`src/rtl/md_unit.sv`:
```
// RV32/64 M-extension multiply/divide unit: iterative radix-2 shift-add multiply
// and restoring divide on operand magnitudes, with a final sign-fix cycle.
module md_unit #(
  parameter int XLEN  = 32,
  parameter int CNT_W = $clog2(XLEN) + 1
) (
  input  logic            CLK,
  input  logic            RESET,
  input  logic            START,
  input  logic [2:0]      FUNC3,
  input  logic [XLEN-1:0] OP_A,
  input  logic [XLEN-1:0] OP_B,
  input  logic [4:0]      REG_WRITE_ADDR_IN,
  input  logic            FLUSH,
  input  logic            HOLD,
  output logic            BUSY,
  output logic            RESULT_VALID,
  output logic [XLEN-1:0] RESULT,
  output logic [4:0]      REG_WRITE_ADDR_OUT
);

  typedef enum logic [1:0] {IDLE, CALC, FIX, DONE} state_t;

  state_t              state, state_next;
  logic [CNT_W-1:0]    cnt;
  logic [2:0]          func_q;
  logic                a_neg, b_neg;
  logic                special_q;
  logic [XLEN-1:0]     operand;
  logic [2*XLEN-1:0]   acc;

  logic                accept;
  logic                a_signed, b_signed;
  logic                a_neg_in, b_neg_in;
  logic [XLEN-1:0]     a_mag_in, b_mag_in;
  logic                div_zero, div_ovf, special_in;
  logic [XLEN-1:0]     special_res;
  logic [XLEN:0]       mul_sum;
  logic [XLEN:0]       div_trial;
  logic [2*XLEN-1:0]   step_next;
  logic [2*XLEN-1:0]   prod_s;
  logic [XLEN-1:0]     fix_res;
  logic                last_step;

  always_comb begin
    a_signed = 1'b0;
    b_signed = 1'b0;
    case (FUNC3)
      3'b000, 3'b001, 3'b100, 3'b110: begin
        a_signed = 1'b1;
        b_signed = 1'b1;
      end
      3'b010:  a_signed = 1'b1;
      default: ;
    endcase
  end

  assign a_neg_in = a_signed & OP_A[XLEN-1];
  assign b_neg_in = b_signed & OP_B[XLEN-1];
  assign a_mag_in = a_neg_in ? -OP_A : OP_A;
  assign b_mag_in = b_neg_in ? -OP_B : OP_B;

  assign div_zero   = FUNC3[2] && (OP_B == '0);
  assign div_ovf    = FUNC3[2] && !FUNC3[0] &&
                      (OP_A == {1'b1, {(XLEN-1){1'b0}}}) && (OP_B == '1);
  assign special_in = div_zero | div_ovf;

  // FUNC3[1] selects the remainder flavour of the special-case answer
  always_comb begin
    if (div_zero) special_res = FUNC3[1] ? OP_A : '1;
    else          special_res = FUNC3[1] ? '0 : OP_A;
  end

  assign accept = START && !FLUSH &&
                  ((state == IDLE) || ((state == DONE) && !HOLD));

  assign last_step = (cnt == CNT_W'(XLEN - 1));

  // One iteration: multiply adds the multiplicand into the upper half and shifts
  // right; divide shifts {rem,quo} left and keeps the trial subtraction if it fits.
  always_comb begin
    mul_sum   = {1'b0, acc[2*XLEN-1:XLEN]} + (acc[0] ? {1'b0, operand} : '0);
    div_trial = acc[2*XLEN-1:XLEN-1] - {1'b0, operand};
    if (!func_q[2])
      step_next = {mul_sum, acc[XLEN-1:1]};
    else if (!div_trial[XLEN])
      step_next = {div_trial[XLEN-1:0], acc[XLEN-2:0], 1'b1};
    else
      step_next = {acc[2*XLEN-2:0], 1'b0};
  end

  assign prod_s = (a_neg ^ b_neg) ? -acc : acc;

  always_comb begin
    case (func_q)
      3'b000:                 fix_res = prod_s[XLEN-1:0];
      3'b001, 3'b010, 3'b011: fix_res = prod_s[2*XLEN-1:XLEN];
      3'b100, 3'b101:         fix_res = (a_neg ^ b_neg) ? -acc[XLEN-1:0] : acc[XLEN-1:0];
      default:                fix_res = a_neg ? -acc[2*XLEN-1:XLEN] : acc[2*XLEN-1:XLEN];
    endcase
  end

  always_ff @(posedge CLK or negedge RESET) begin
    if (!RESET) state <= IDLE;
    else        state <= state_next;
  end

  always_comb begin
    state_next   = state;
    BUSY         = 1'b0;
    RESULT_VALID = 1'b0;
    case (state)
      IDLE: if (accept) state_next = CALC;
      CALC: begin
        BUSY = 1'b1;
        if (special_q)      state_next = DONE;
        else if (last_step) state_next = FIX;
      end
      FIX: begin
        BUSY       = 1'b1;
        state_next = DONE;
      end
      DONE: begin
        RESULT_VALID = 1'b1;
        if (!HOLD) state_next = accept ? CALC : IDLE;
      end
      default: state_next = IDLE;
    endcase
    if (FLUSH) state_next = IDLE;
  end

  // Special-case answers ride in acc so RESULT only changes on entry to DONE
  always_ff @(posedge CLK or negedge RESET) begin
    if (!RESET) begin
      cnt                <= '0;
      func_q             <= '0;
      a_neg              <= 1'b0;
      b_neg              <= 1'b0;
      special_q          <= 1'b0;
      operand            <= '0;
      acc                <= '0;
      RESULT             <= '0;
      REG_WRITE_ADDR_OUT <= '0;
    end else if (accept) begin
      cnt                <= '0;
      func_q             <= FUNC3;
      a_neg              <= a_neg_in;
      b_neg              <= b_neg_in;
      special_q          <= special_in;
      REG_WRITE_ADDR_OUT <= REG_WRITE_ADDR_IN;
      if (special_in) begin
        operand <= '0;
        acc     <= {{XLEN{1'b0}}, special_res};
      end else if (FUNC3[2]) begin
        operand <= b_mag_in;
        acc     <= {{XLEN{1'b0}}, a_mag_in};
      end else begin
        operand <= a_mag_in;
        acc     <= {{XLEN{1'b0}}, b_mag_in};
      end
    end else if (!FLUSH && (state == CALC)) begin
      if (special_q) begin
        RESULT <= acc[XLEN-1:0];
      end else begin
        cnt <= cnt + CNT_W'(1);
        acc <= step_next;
      end
    end else if (!FLUSH && (state == FIX)) begin
      RESULT <= fix_res;
    end
  end

endmodule

```
`config.mk`:
```
export PLATFORM = ihp-sg13g2
export DESIGN_NAME = md_unit
export DESIGN_NICKNAME = d
export VERILOG_FILES = /design/src/rtl/md_unit.sv
export SDC_FILE = /design/constraint.sdc
export NUM_CORES = 1
export LEC_CHECK = 0
export BUFFER_PORTS_ARGS = -buffer_cell sg13g2_buf_4
export CORE_ASPECT_RATIO = 0.5
export CORE_MARGIN = 18
export CORE_UTILIZATION = 33
export DETAILED_ROUTE_END_ITERATION = 10
export PLACE_DENSITY = 0.48
export SLEW_MARGIN = 20
export SYNTH_ARGS = -nofsm -noshare
export SYNTH_HDL_FRONTEND = slang
export SYNTH_SLANG_ARGS = --single-unit
```
`constraint.sdc`:
```
create_clock -name CLK -period 6.09 [get_ports CLK]
set_input_delay 0.9135 -clock CLK [delete_from_list [all_inputs] [get_ports CLK]]
set_output_delay 0.9135 -clock CLK [all_outputs]
set_load 0.005 [all_outputs]
```
==> flow_summary.toml, run 1 <==
[timing]
relSlewSlack_pct = 77.20
skew_ps = 8.514
slew_viol_final = 0
max_slew.worst_pin.slew_ps = 571.6
finalSetupTns_ps = 0
rsz0062_at_grt = "no"
finalCritPeriodShare_pct = 52.27
drv_fanout = 1
post-route-min-period_ps = 3183
finalHoldViolations = 0
setup_viol = 0
max_freq_mhz = 314.2

[global_route]
antenna_found_initial = 0
grt_pass1_wl_mm = 129.6
grt_max_degree = 17
globalRouteOverflowTotal = 0
grt.total_usage_pct = 9.662
grt_pass1_vias = 17820

[power]
peakVddDrop_mv = 7.947
power.leakage_nw = 3714
cellPowerDensity_nw_per_um2 = 245.4

[cts]
postCtsHoldBufs = 0
htreeDepth = 5
clock_latency_ps = 300
cts_setup_buffers = 0
clock_sinks = 147
cts_tree = "done"
cts_buffers = 49
ctsRootBufferMaster = "buf_16"
clkTransAtPathRegs_ps = 20
clock_path_buffers = 3
cts_resized = 0

[synth]
ys_seq_area_share_pct = 24.06
syn_nets = 2555
avgSynthCellArea_um2 = 12.08
synth_xor_area_share_pct = 11.15
synth_comb_area_leader = "simple AND/OR/NAND/NOR gates"
synthSimpleGateAreaFrac_pct = 28.17
yosysMostFrequentCell = "o21ai_1"
synth.area.mux_share_pct = 3.213
synth_top_area_cell = "dfrbpq_1"
ys.flop_type = "dfrbpq_1"
synthTopCellsByCount = "o21ai_1, buf_1, nand2_1, a21oi_1, nor2_1"
yosys_warnings = 1
synth_cell_types = 34
synth_cells = 2478
syn-cell-area_um2 = 29940
synth_seq_cells = 147
synthTopCellsByArea = "dfrbpq_1, o21ai_1, xnor2_1"
yosysTopAreaCellShare_pct = 24.06
synth_compound_area_share_pct = 22.55

[cells_and_area]
nNetsFinal = 2625
multiInputGateArea_um2 = 19480
synthToLayoutAreaGrowth_pct = 9.873
fin_cells = 2559
drive_gt1_share_pct = 6.878
diodes = 0
n_fill_cell = 6002
seqCellArea_um2 = 7201

[placement]
gp_congestion = 0.5155
io_buffers = 115
hpwl_mm = 71.10
dp.cells = 2497

[worst_setup_path]
crit_fanout = 8
cp.arrival_ps = 3360
cp-end-kind = "register"
critical_path_class = "register to register"
cp.required_ps = 6260
r2r-start = "acc[0]$_DFFE_PN0P_"
start_kind = "register"
crit_start = "acc[0]$_DFFE_PN0P_"

[floorplan]
fp.dieH_um = 249.0
nWellTaps = 0
fp.dieArea_um2 = 115000
num_rows = 56
io_pins = 116
coreArea_um2 = 90020
start_util_pct = 33.25
die_w_um = 461.9

[route]
wire_per_inst_um = 33.85
wl_mm = 86.62
vias_per_cell = 6.754
drc_errors = 0
first_pass_iters = 4
vias = 17280
drtAntennaViolNets = 0
initialDrtViolationCount = 804

[hold_path]
min_from = "operand[22]$_DFFE_PN0P_"
hp-class = "register to register"

[status]
violations = "fanout limit"
status = "finished with violations"

[flow_run]
maxCapViolCount = 0
==> through the flow <==
step	cell area [um^2]	util (%)	setup slack (ps)	hold slack, ps	power (mW)
after floorplan	29940	-	3239	269.7	5.196
after global placement	30600	33.99	2825	272.2	6.414
after detailed placement	30600	33.99	2782	275.2	6.391
after CTS	32890	36.54	2955	280.9	8.040
after global routing	32890	36.54	2637	288.2	8.615
final	32890	36.54	2907	278.5	8.073
==> final timing paths <==
kind	cells past startpoint	slack, ps	endpoint
worst max-delay path	12	2910	RESULT[13]$_DFFE_PN0P_
worst min-delay path	2	280	operand[22]$_DFFE_PN0P_
worst max register to register	12	2910	RESULT[13]$_DFFE_PN0P_
worst min register to register	2	280	operand[22]$_DFFE_PN0P_
max in group asynchronous	7	3730	acc[0]$_DFFE_PN0P_
min in group asynchronous	1	850	acc[58]$_DFFE_PN0P_
==> cell type report <==
class                      count  area share, %
sequential                   147          21.89
clock inverter                13         0.2151
multi-input combinational   1908          59.24
inverter                      72          1.192
clock buffer                  49          6.758
timing repair buffer         370          10.70
==> registers in the layout, indices dropped and copies added (netlist names) <==
| name | cells |
|---|---|
| acc | 64 |
| RESULT | 32 |
| a_neg | 1 |
| b_neg | 1 |
| state | 2 |
| cnt | 6 |
| special_q | 1 |
| REG_WRITE_ADDR_OUT | 5 |
| operand | 32 |
| func_q | 3 |
==> cells in the final DEF, fill, tap and decap left out, types with 59 or more instances in the layout <==
cell type / synthesis / routed
nand2_1: 249 / 249
a22oi_1: 87 / 87
and2_1: 60 / 60
buf_4: 23 / 115
a21oi_1: 189 / 189
nor2_1: 186 / 186
buf_1: 265 / 255
xnor2_1: 171 / 171
inv_1: 72 / 85
xor2_1: 59 / 59
nor3_1: 80 / 80
nand3_1: 92 / 92
a221oi_1: 62 / 62
dfrbpq_1: 147 / 147
o21ai_1: 286 / 286
==> layer usage <==
metal	GRT usage (%)	wire, um
Metal2	19.75	37730
Metal3	18.79	46730
Metal4	0.01473	1976
Metal5	0.07586	186
==> worst max-delay path: stages, from the launching register on <==
cell	delay (ps)
dfrbpq_1	280
nor4_2	270
nand4_1	470
nor4_2	390
nand4_1	320
or2_1	250
o21ai_1	200
nor2b_2	200
nand2_2	80
mux2_1	140
a221oi_1	160
o21ai_1	150
mux2_1	140
==> kinds of logic (layout without fill, tap and decap cells) <==
kind of cell / Yosys count / count (layout)
flip-flops: 147 / 147
AO/OA/AOI/OAI: 671 / 671
buffers and inverters: 423 / 504
XOR/XNOR: 230 / 230
multiplexers: 53 / 53
AND/OR/NAND/NOR: 954 / 954
==> report_power, final <==
part           switching (mW)  total [mW]  internal, mW
Sequential              0.442        2.33          1.89
Combinational            2.52        4.11          1.59
Clock                   0.453        1.63          1.17
Total                    3.41        8.07          4.66
Power figures use the tool's default switching activity.
==> run 2, diff against run 1 <==
--- a/config.mk
+++ b/config.mk
@@ -10,7 +10,7 @@
 export CORE_MARGIN = 18
 export CORE_UTILIZATION = 33
 export DETAILED_ROUTE_END_ITERATION = 10
-export PLACE_DENSITY = 0.48
+export PLACE_DENSITY = 0.5
 export SLEW_MARGIN = 20
 export SYNTH_ARGS = -nofsm -noshare
 export SYNTH_HDL_FRONTEND = slang
==> constraint.sdc (replaced) <==
create_clock -name CLK -period 2.8 [get_ports CLK]
set_input_delay 0.42 -clock CLK [delete_from_list [all_inputs] [get_ports CLK]]
set_output_delay 0.42 -clock CLK [all_outputs]
set_load 0.005 [all_outputs]
==> run 2 against run 1 <==
Net effect:
- the flow still finishes with violations (fanout limit)
- critical path depth rose by 5
- maximum frequency rose by 21%
- combinational power rose by 140%
- global-route usage rose by 0.35 points
- clock-buffer cell count did not move
- non-clock buffer count rose by 113
- clock power rose by 120%
- total power rose by 120%
==> flow_summary.toml, run 2 (synthesized netlist as in run 1, its figures left out) <==
[placement]
hpwl_mm = 74.53
gp_congestion = 0.5154
io_buffers = 115

[status]
violations = "fanout limit"
status = "finished with violations"

[global_route]
grt.total_usage_pct = 10.01
grt_pass1_vias = 18160
antenna_found_initial = 0
grtUsagemetal2_pct = 20.33
grtUsagemetal4_pct = 0.01842
grt.busiest_layer = "Metal2"
grt.metal3_usage_pct = 19.50
grt_max_degree = 17
globalRouteOverflowTotal = 0
grt_pass1_wl_mm = 133.0

[route]
vias = 17760
vias_per_cell = 6.645
wire_per_inst_um = 33.81
initialDrtViolationCount = 950
wl_mm = 90.34
drtAntennaViolNets = 0
drc_errors = 0
first_pass_iters = 5

[cells_and_area]
final_common_cell = "buf_1"
final_cell_mix = "buf_1, o21ai_1, nand2_1, a21oi_1, nor2_1"
nNetsFinal = 2738
final_util_pct = 37.66
top_register = "acc"
diodes = 0
largest_register_ffs = 64
synthToLayoutAreaGrowth_pct = 13.25
drive_gt1_share_pct = 8.383
largest_registers = "acc (64), RESULT (32), operand (32)"

[timing]
setup_viol = 0
slew_viol_final = 0
skew_ps = 27.63
relSlewSlack_pct = 79.42
post-route-min-period_ps = 2630
rsz0062_at_grt = "no"
finalCritPeriodShare_pct = 93.92
finalSetupTns_ps = 0
finalHoldViolations = 0
max_freq_mhz = 380.2
drv_fanout = 1
max_slew.worst_pin.slew_ps = 516.0
whs_ps = 283.3

[hold_path]
hp-class = "register to register"

[cts]
cts_tree = "done"
clkTransAtPathRegs_ps = 20
clock_sinks = 147
clock_latency_ps = 310
htreeDepth = 5
ctsRootBufferMaster = "buf_16"
cts_buffers = 49
clock_path_buffers = 3
postCtsHoldBufs = 0

[power]
power_mw = 18.16
peakVddDrop_mv = 8.361
power.leakage_nw = 3661
cellPowerDensity_nw_per_um2 = 535.6

[floorplan]
num_rows = 56
coreArea_um2 = 90020
die_w_um = 461.9
start_util_pct = 33.25
fp.dieH_um = 249.0
io_pins = 116
nWellTaps = 0
fp.dieArea_um2 = 115000

[worst_setup_path]
crit_fanout = 7
cp-end-kind = "register"
cp.required_ps = 2970
cp.arrival_ps = 2800
start_kind = "register"
critical_path_class = "register to register"

[flow_run]
maxCapViolCount = 0
run 2: changes by cell type in the layout (fill, tap and decap cells not counted), moves of 3 or more:
| cell | before | now |
|---|---|---|
| buf_1 | 255 | 328 |
| buf_2 | 0 | 30 |
| buf_4 | 115 | 122 |
| buf_8 | 0 | 3 |
run 2: worst max-delay path, cell delays in order (launching register included):
cell      delay, ps
dfrbpq_1        200
buf_1           170
nand2b_1        110
nand2_1         100
a221oi_1        200
a22oi_1         120
a221oi_1        260
buf_2           150
o21ai_1          50
buf_1           110
nand4_1          70
and4_1          170
a21oi_1         110
or2_2           200
buf_2           130
buf_1           110
or4_1           210
nand4_1          40
run 2: power breakdown:
group	switching (mW)	internal (mW)	total (mW)
registers	0.733	4.12	4.85
logic	5.98	3.78	9.76
clock network	0.999	2.55	3.55
total	7.71	10.4	18.2
run 2: final timing paths:
kind | to | slack, ps | startpoint | cells after the start
setup / recovery | acc[37]$_DFFE_PN0P_ | 170 | acc[41]$_DFFE_PN0P_ | 17
max in group asynchronous | operand[3]$_DFFE_PN0P_ | 1520 | RESET | 4
hold reg to reg | RESULT[28]$_DFFE_PN0P_ | 280 | RESULT[28]$_DFFE_PN0P_ | 2
min in group asynchronous | acc[62]$_DFFE_PN0P_ | 400 | RESET | 1
hold / removal | RESULT[28]$_DFFE_PN0P_ | 280 | RESULT[28]$_DFFE_PN0P_ | 2
setup reg to reg | acc[37]$_DFFE_PN0P_ | 170 | acc[41]$_DFFE_PN0P_ | 17
run 2: metal layers:
metal | share of wire, % | vias up | wire length, um
Metal5 | 0.49 | - | 443
Metal4 | 2.5 | 20 | 2215
Metal3 | 54 | 415 | 48460
Metal2 | 43 | 8348 | 39220
Metal1 | - | 8972 | -
run 2: timing repair:
| item | in CTS | in global routing |
|---|---|---|
| resized for setup | 0 | 10 |
| setup endpoints to repair | 0 | 20 |
| setup buffers | 0 | 5 |
| hold endpoints to repair | 0 | 0 |
run 2: metrics by stage:
step	std cells	instance area, um^2	setup slack (ps)
after floorplan	2478	29940	442.2
final	2672	33900	170.1
after global routing	2672	33900	1.412
after CTS	2667	33820	178.2
after detailed placement	2605	31530	127.2
after global placement	2605	31530	185.6
run 2: layout make-up:
type | instances | area [um^2]
clock inverters | 13 | 70.76
fillers | 5973 | 56120
flip-flops and latches | 147 | 7205
repair buffers | 483 | 4494
clock buffers | 49 | 2223
inverters | 72 | 395.5
multi-input cells | 1908 | 19510
==> run 3, diff against run 2 <==
--- a/config.mk
+++ b/config.mk
@@ -6,7 +6,6 @@
 export NUM_CORES = 1
 export LEC_CHECK = 0
 export BUFFER_PORTS_ARGS = -buffer_cell sg13g2_buf_4
-export CORE_ASPECT_RATIO = 0.5
 export CORE_MARGIN = 18
 export CORE_UTILIZATION = 33
 export DETAILED_ROUTE_END_ITERATION = 10
==> run 3 against run 2 <==
Net effect:
- the run still ends with fanout limit unresolved
- wire length grew 0.31%
- clock power is essentially flat
- sequential cell count is the same
- non-clock buffer count shrank 17
- largest power group unchanged
- final area shrank 0.48%
- global-route usage grew 0.28 points
- total power shrank 1.6%
- worst hold slack lost 2.4 ps
==> flow_summary.toml, run 3 (synthesized netlist as in run 1, its figures left out) <==
[power]
switching_power_mw = 7.516
cellPowerDensity_nw_per_um2 = 529.5
power.internal_mw = 10.34
power_mw = 17.86
power.leakage_nw = 3650
seq_power_share_pct = 27.0
power.share.switching_pct = 42.08
p_comb_share_pct = 53.2
peakVddDrop_mv = 25.38
clkPwrFrac_pct = 19.8

[route]
wire_per_inst_um = 34.13
wl_mm = 90.62
initialDrtViolationCount = 1228
drc_errors = 0
metal4_length_mm = 4.827
drtAntennaViolNets = 0
wl_metal3_mm = 42.31
vias_per_cell = 6.838
vias = 18160
first_pass_iters = 4
drt-metal2-wl_mm = 43.44

[cts]
clock_sinks = 147
clkTransAtPathRegs_ps = 20
ctsRootBufferMaster = "buf_16"
htreeDepth = 5
postCtsHoldBufs = 0
cts_tree = "done"
cts_buffers = 49
clock_path_buffers = 3
clock_latency_ps = 320

[timing]
slew_viol_final = 0
drv_fanout = 1
relSlewSlack_pct = 74.88
rsz0062_at_grt = "no"
finalHoldViolations = 0
finalSetupTns_ps = 0
post-route-min-period_ps = 2576
setup_viol = 0
max_freq_mhz = 388.2
max_slew.worst_pin.slew_ps = 629.8
skew_ps = 34.19
finalCritPeriodShare_pct = 92.01

[status]
status = "finished with violations"
violations = "fanout limit"

[worst_setup_path]
cp-end-kind = "register"
r2r-start = "acc[41]$_DFFE_PN0P_"
r2r-end = "acc[38]$_DFFE_PN0P_"
crit_fanout = 8
rr_worst_depth = 16
reg2reg_slack_ps = 220
critical_path_class = "register to register"
cp.required_ps = 2950
cp.arrival_ps = 2720
start_kind = "register"

[floorplan]
num_rows = 79
io_pins = 116
nWellTaps = 0
die_w_um = 337.2
fp.dieH_um = 337.2
fp.dieArea_um2 = 113700
start_util_pct = 33.36
coreArea_um2 = 89730

[cells_and_area]
largest_register_ffs = 64
synthToLayoutAreaGrowth_pct = 12.70
diodes = 0
nNetsFinal = 2721
n_fill_cell = 5974
largest_registers = "acc (64), RESULT (32), operand (32)"
final_cell_mix = "buf_1, o21ai_1, nand2_1, a21oi_1, nor2_1"
top_register = "acc"
drive_gt1_share_pct = 7.985
final_common_cell = "buf_1"

[flow_run]
maxCapViolCount = 0

[global_route]
grt_pass1_wl_mm = 134.1
antenna_found_initial = 0
grt_max_degree = 17
grt_pass1_vias = 17930
globalRouteOverflowTotal = 0
grt.total_usage_pct = 10.29

[placement]
io_buffers = 115
hpwl_mm = 75.75
gp_congestion = 0.5509

[hold_path]
min_to = "RESULT[8]$_DFFE_PN0P_"
min_from = "RESULT[8]$_DFFE_PN0P_"
hp-class = "register to register"
min_path_cells = 2
## run 3: cell types whose count changed in the layout (fill, tap and decap cells not counted), moves of 2 or more
cell	previous run	this run
a21oi_1	189	187
a21oi_2	0	2
buf_4	122	117
nor3_1	80	78
inv_1	83	85
nor3_2	1	3
inv_2	2	0
buf_1	328	322
buf_2	30	24
## run 3: power groups by stage
| stage | Sequential, mW | Combinational [mW] | Clock [mW] |
|---|---|---|---|
| 2_1_floorplan | 4.26 | 7.04 | 0 |
| 3_3_place_gp | 4.84 | 9.31 | 0 |
| 3_5_place_dp | 4.85 | 9.36 | 0 |
| 4_1_cts | 4.83 | 9.40 | 3.55 |
| 5_1_grt | 4.93 | 10.5 | 3.67 |
| 6_report | 4.82 | 9.51 | 3.53 |
## run 3: metrics by stage
stage | util, % | instance area (um^2) | setup WS [ps] | hold WS [ps] | std cells
after floorplan | - | 29940 | 442.2 | 269.7 | 2478
after global placement | 34.99 | 31390 | 173.5 | 278.3 | 2592
after detailed placement | 34.99 | 31400 | 138.9 | 279.9 | 2593
after CTS | 37.55 | 33690 | 171.7 | 228.3 | 2655
after global routing | 37.60 | 33740 | 5.143 | 163.1 | 2655
final | 37.60 | 33740 | 223.7 | 280.9 | 2655
## run 3: worst max-delay path, stage by stage, from the launching register on
cell      delay [ps]
dfrbpq_1         210
buf_2            150
nand2b_1          90
nand2_1           90
a221oi_1         230
a22oi_1          130
a221oi_1         190
buf_2            150
o21ai_1          130
nand4_1          100
nand4_1          190
nor3_2           150
or2_1            140
buf_2            120
buf_2            140
or4_1            110
nand4_1          100
## run 3: area by class of cell
cell class	count	area, um^2	area share (%)
Clock buffer	49	2223	6.588
Timing Repair Buffer	466	4324	12.82
Inverter	72	391.9	1.162
Multi-Input combinational cell	1908	19530	57.88
Clock inverter	13	70.76	0.2097
Sequential cell	147	7203	21.35
## run 3: how the worst max path moves through the flow
| stage | start | end | slack, ps | cells after the start |
|---|---|---|---|---|
| floorplan | OP_B[1] | acc[30]$_DFFE_PN0P_ | 440 | 16 |
| global placement | OP_B[0] | acc[3]$_DFFE_PN0P_ | 170 | 13 |
| detailed placement | OP_B[0] | acc[4]$_DFFE_PN0P_ | 140 | 13 |
| CTS | acc[41]$_DFFE_PN0P_ | acc[38]$_DFFE_PN0P_ | 170 | 16 |
| global route | acc[41]$_DFFE_PN0P_ | acc[47]$_DFFE_PN0P_ | 5 | 15 |
| finish | acc[41]$_DFFE_PN0P_ | acc[38]$_DFFE_PN0P_ | 220 | 16 |
## run 3: what timing repair did
item,CTS,global route
setup buffers,0,0
resized for setup,0,8
setup endpoints to repair,0,26
## run 3: per-layer routing
layer   share of wire, %  up-vias  global-route usage, %
Metal1                 -     8960                      -
Metal4               5.3        6                 0.3205
Metal2                48     8573                  24.16
Metal3                47      617                  17.33
Metal5             0.044        -                      0
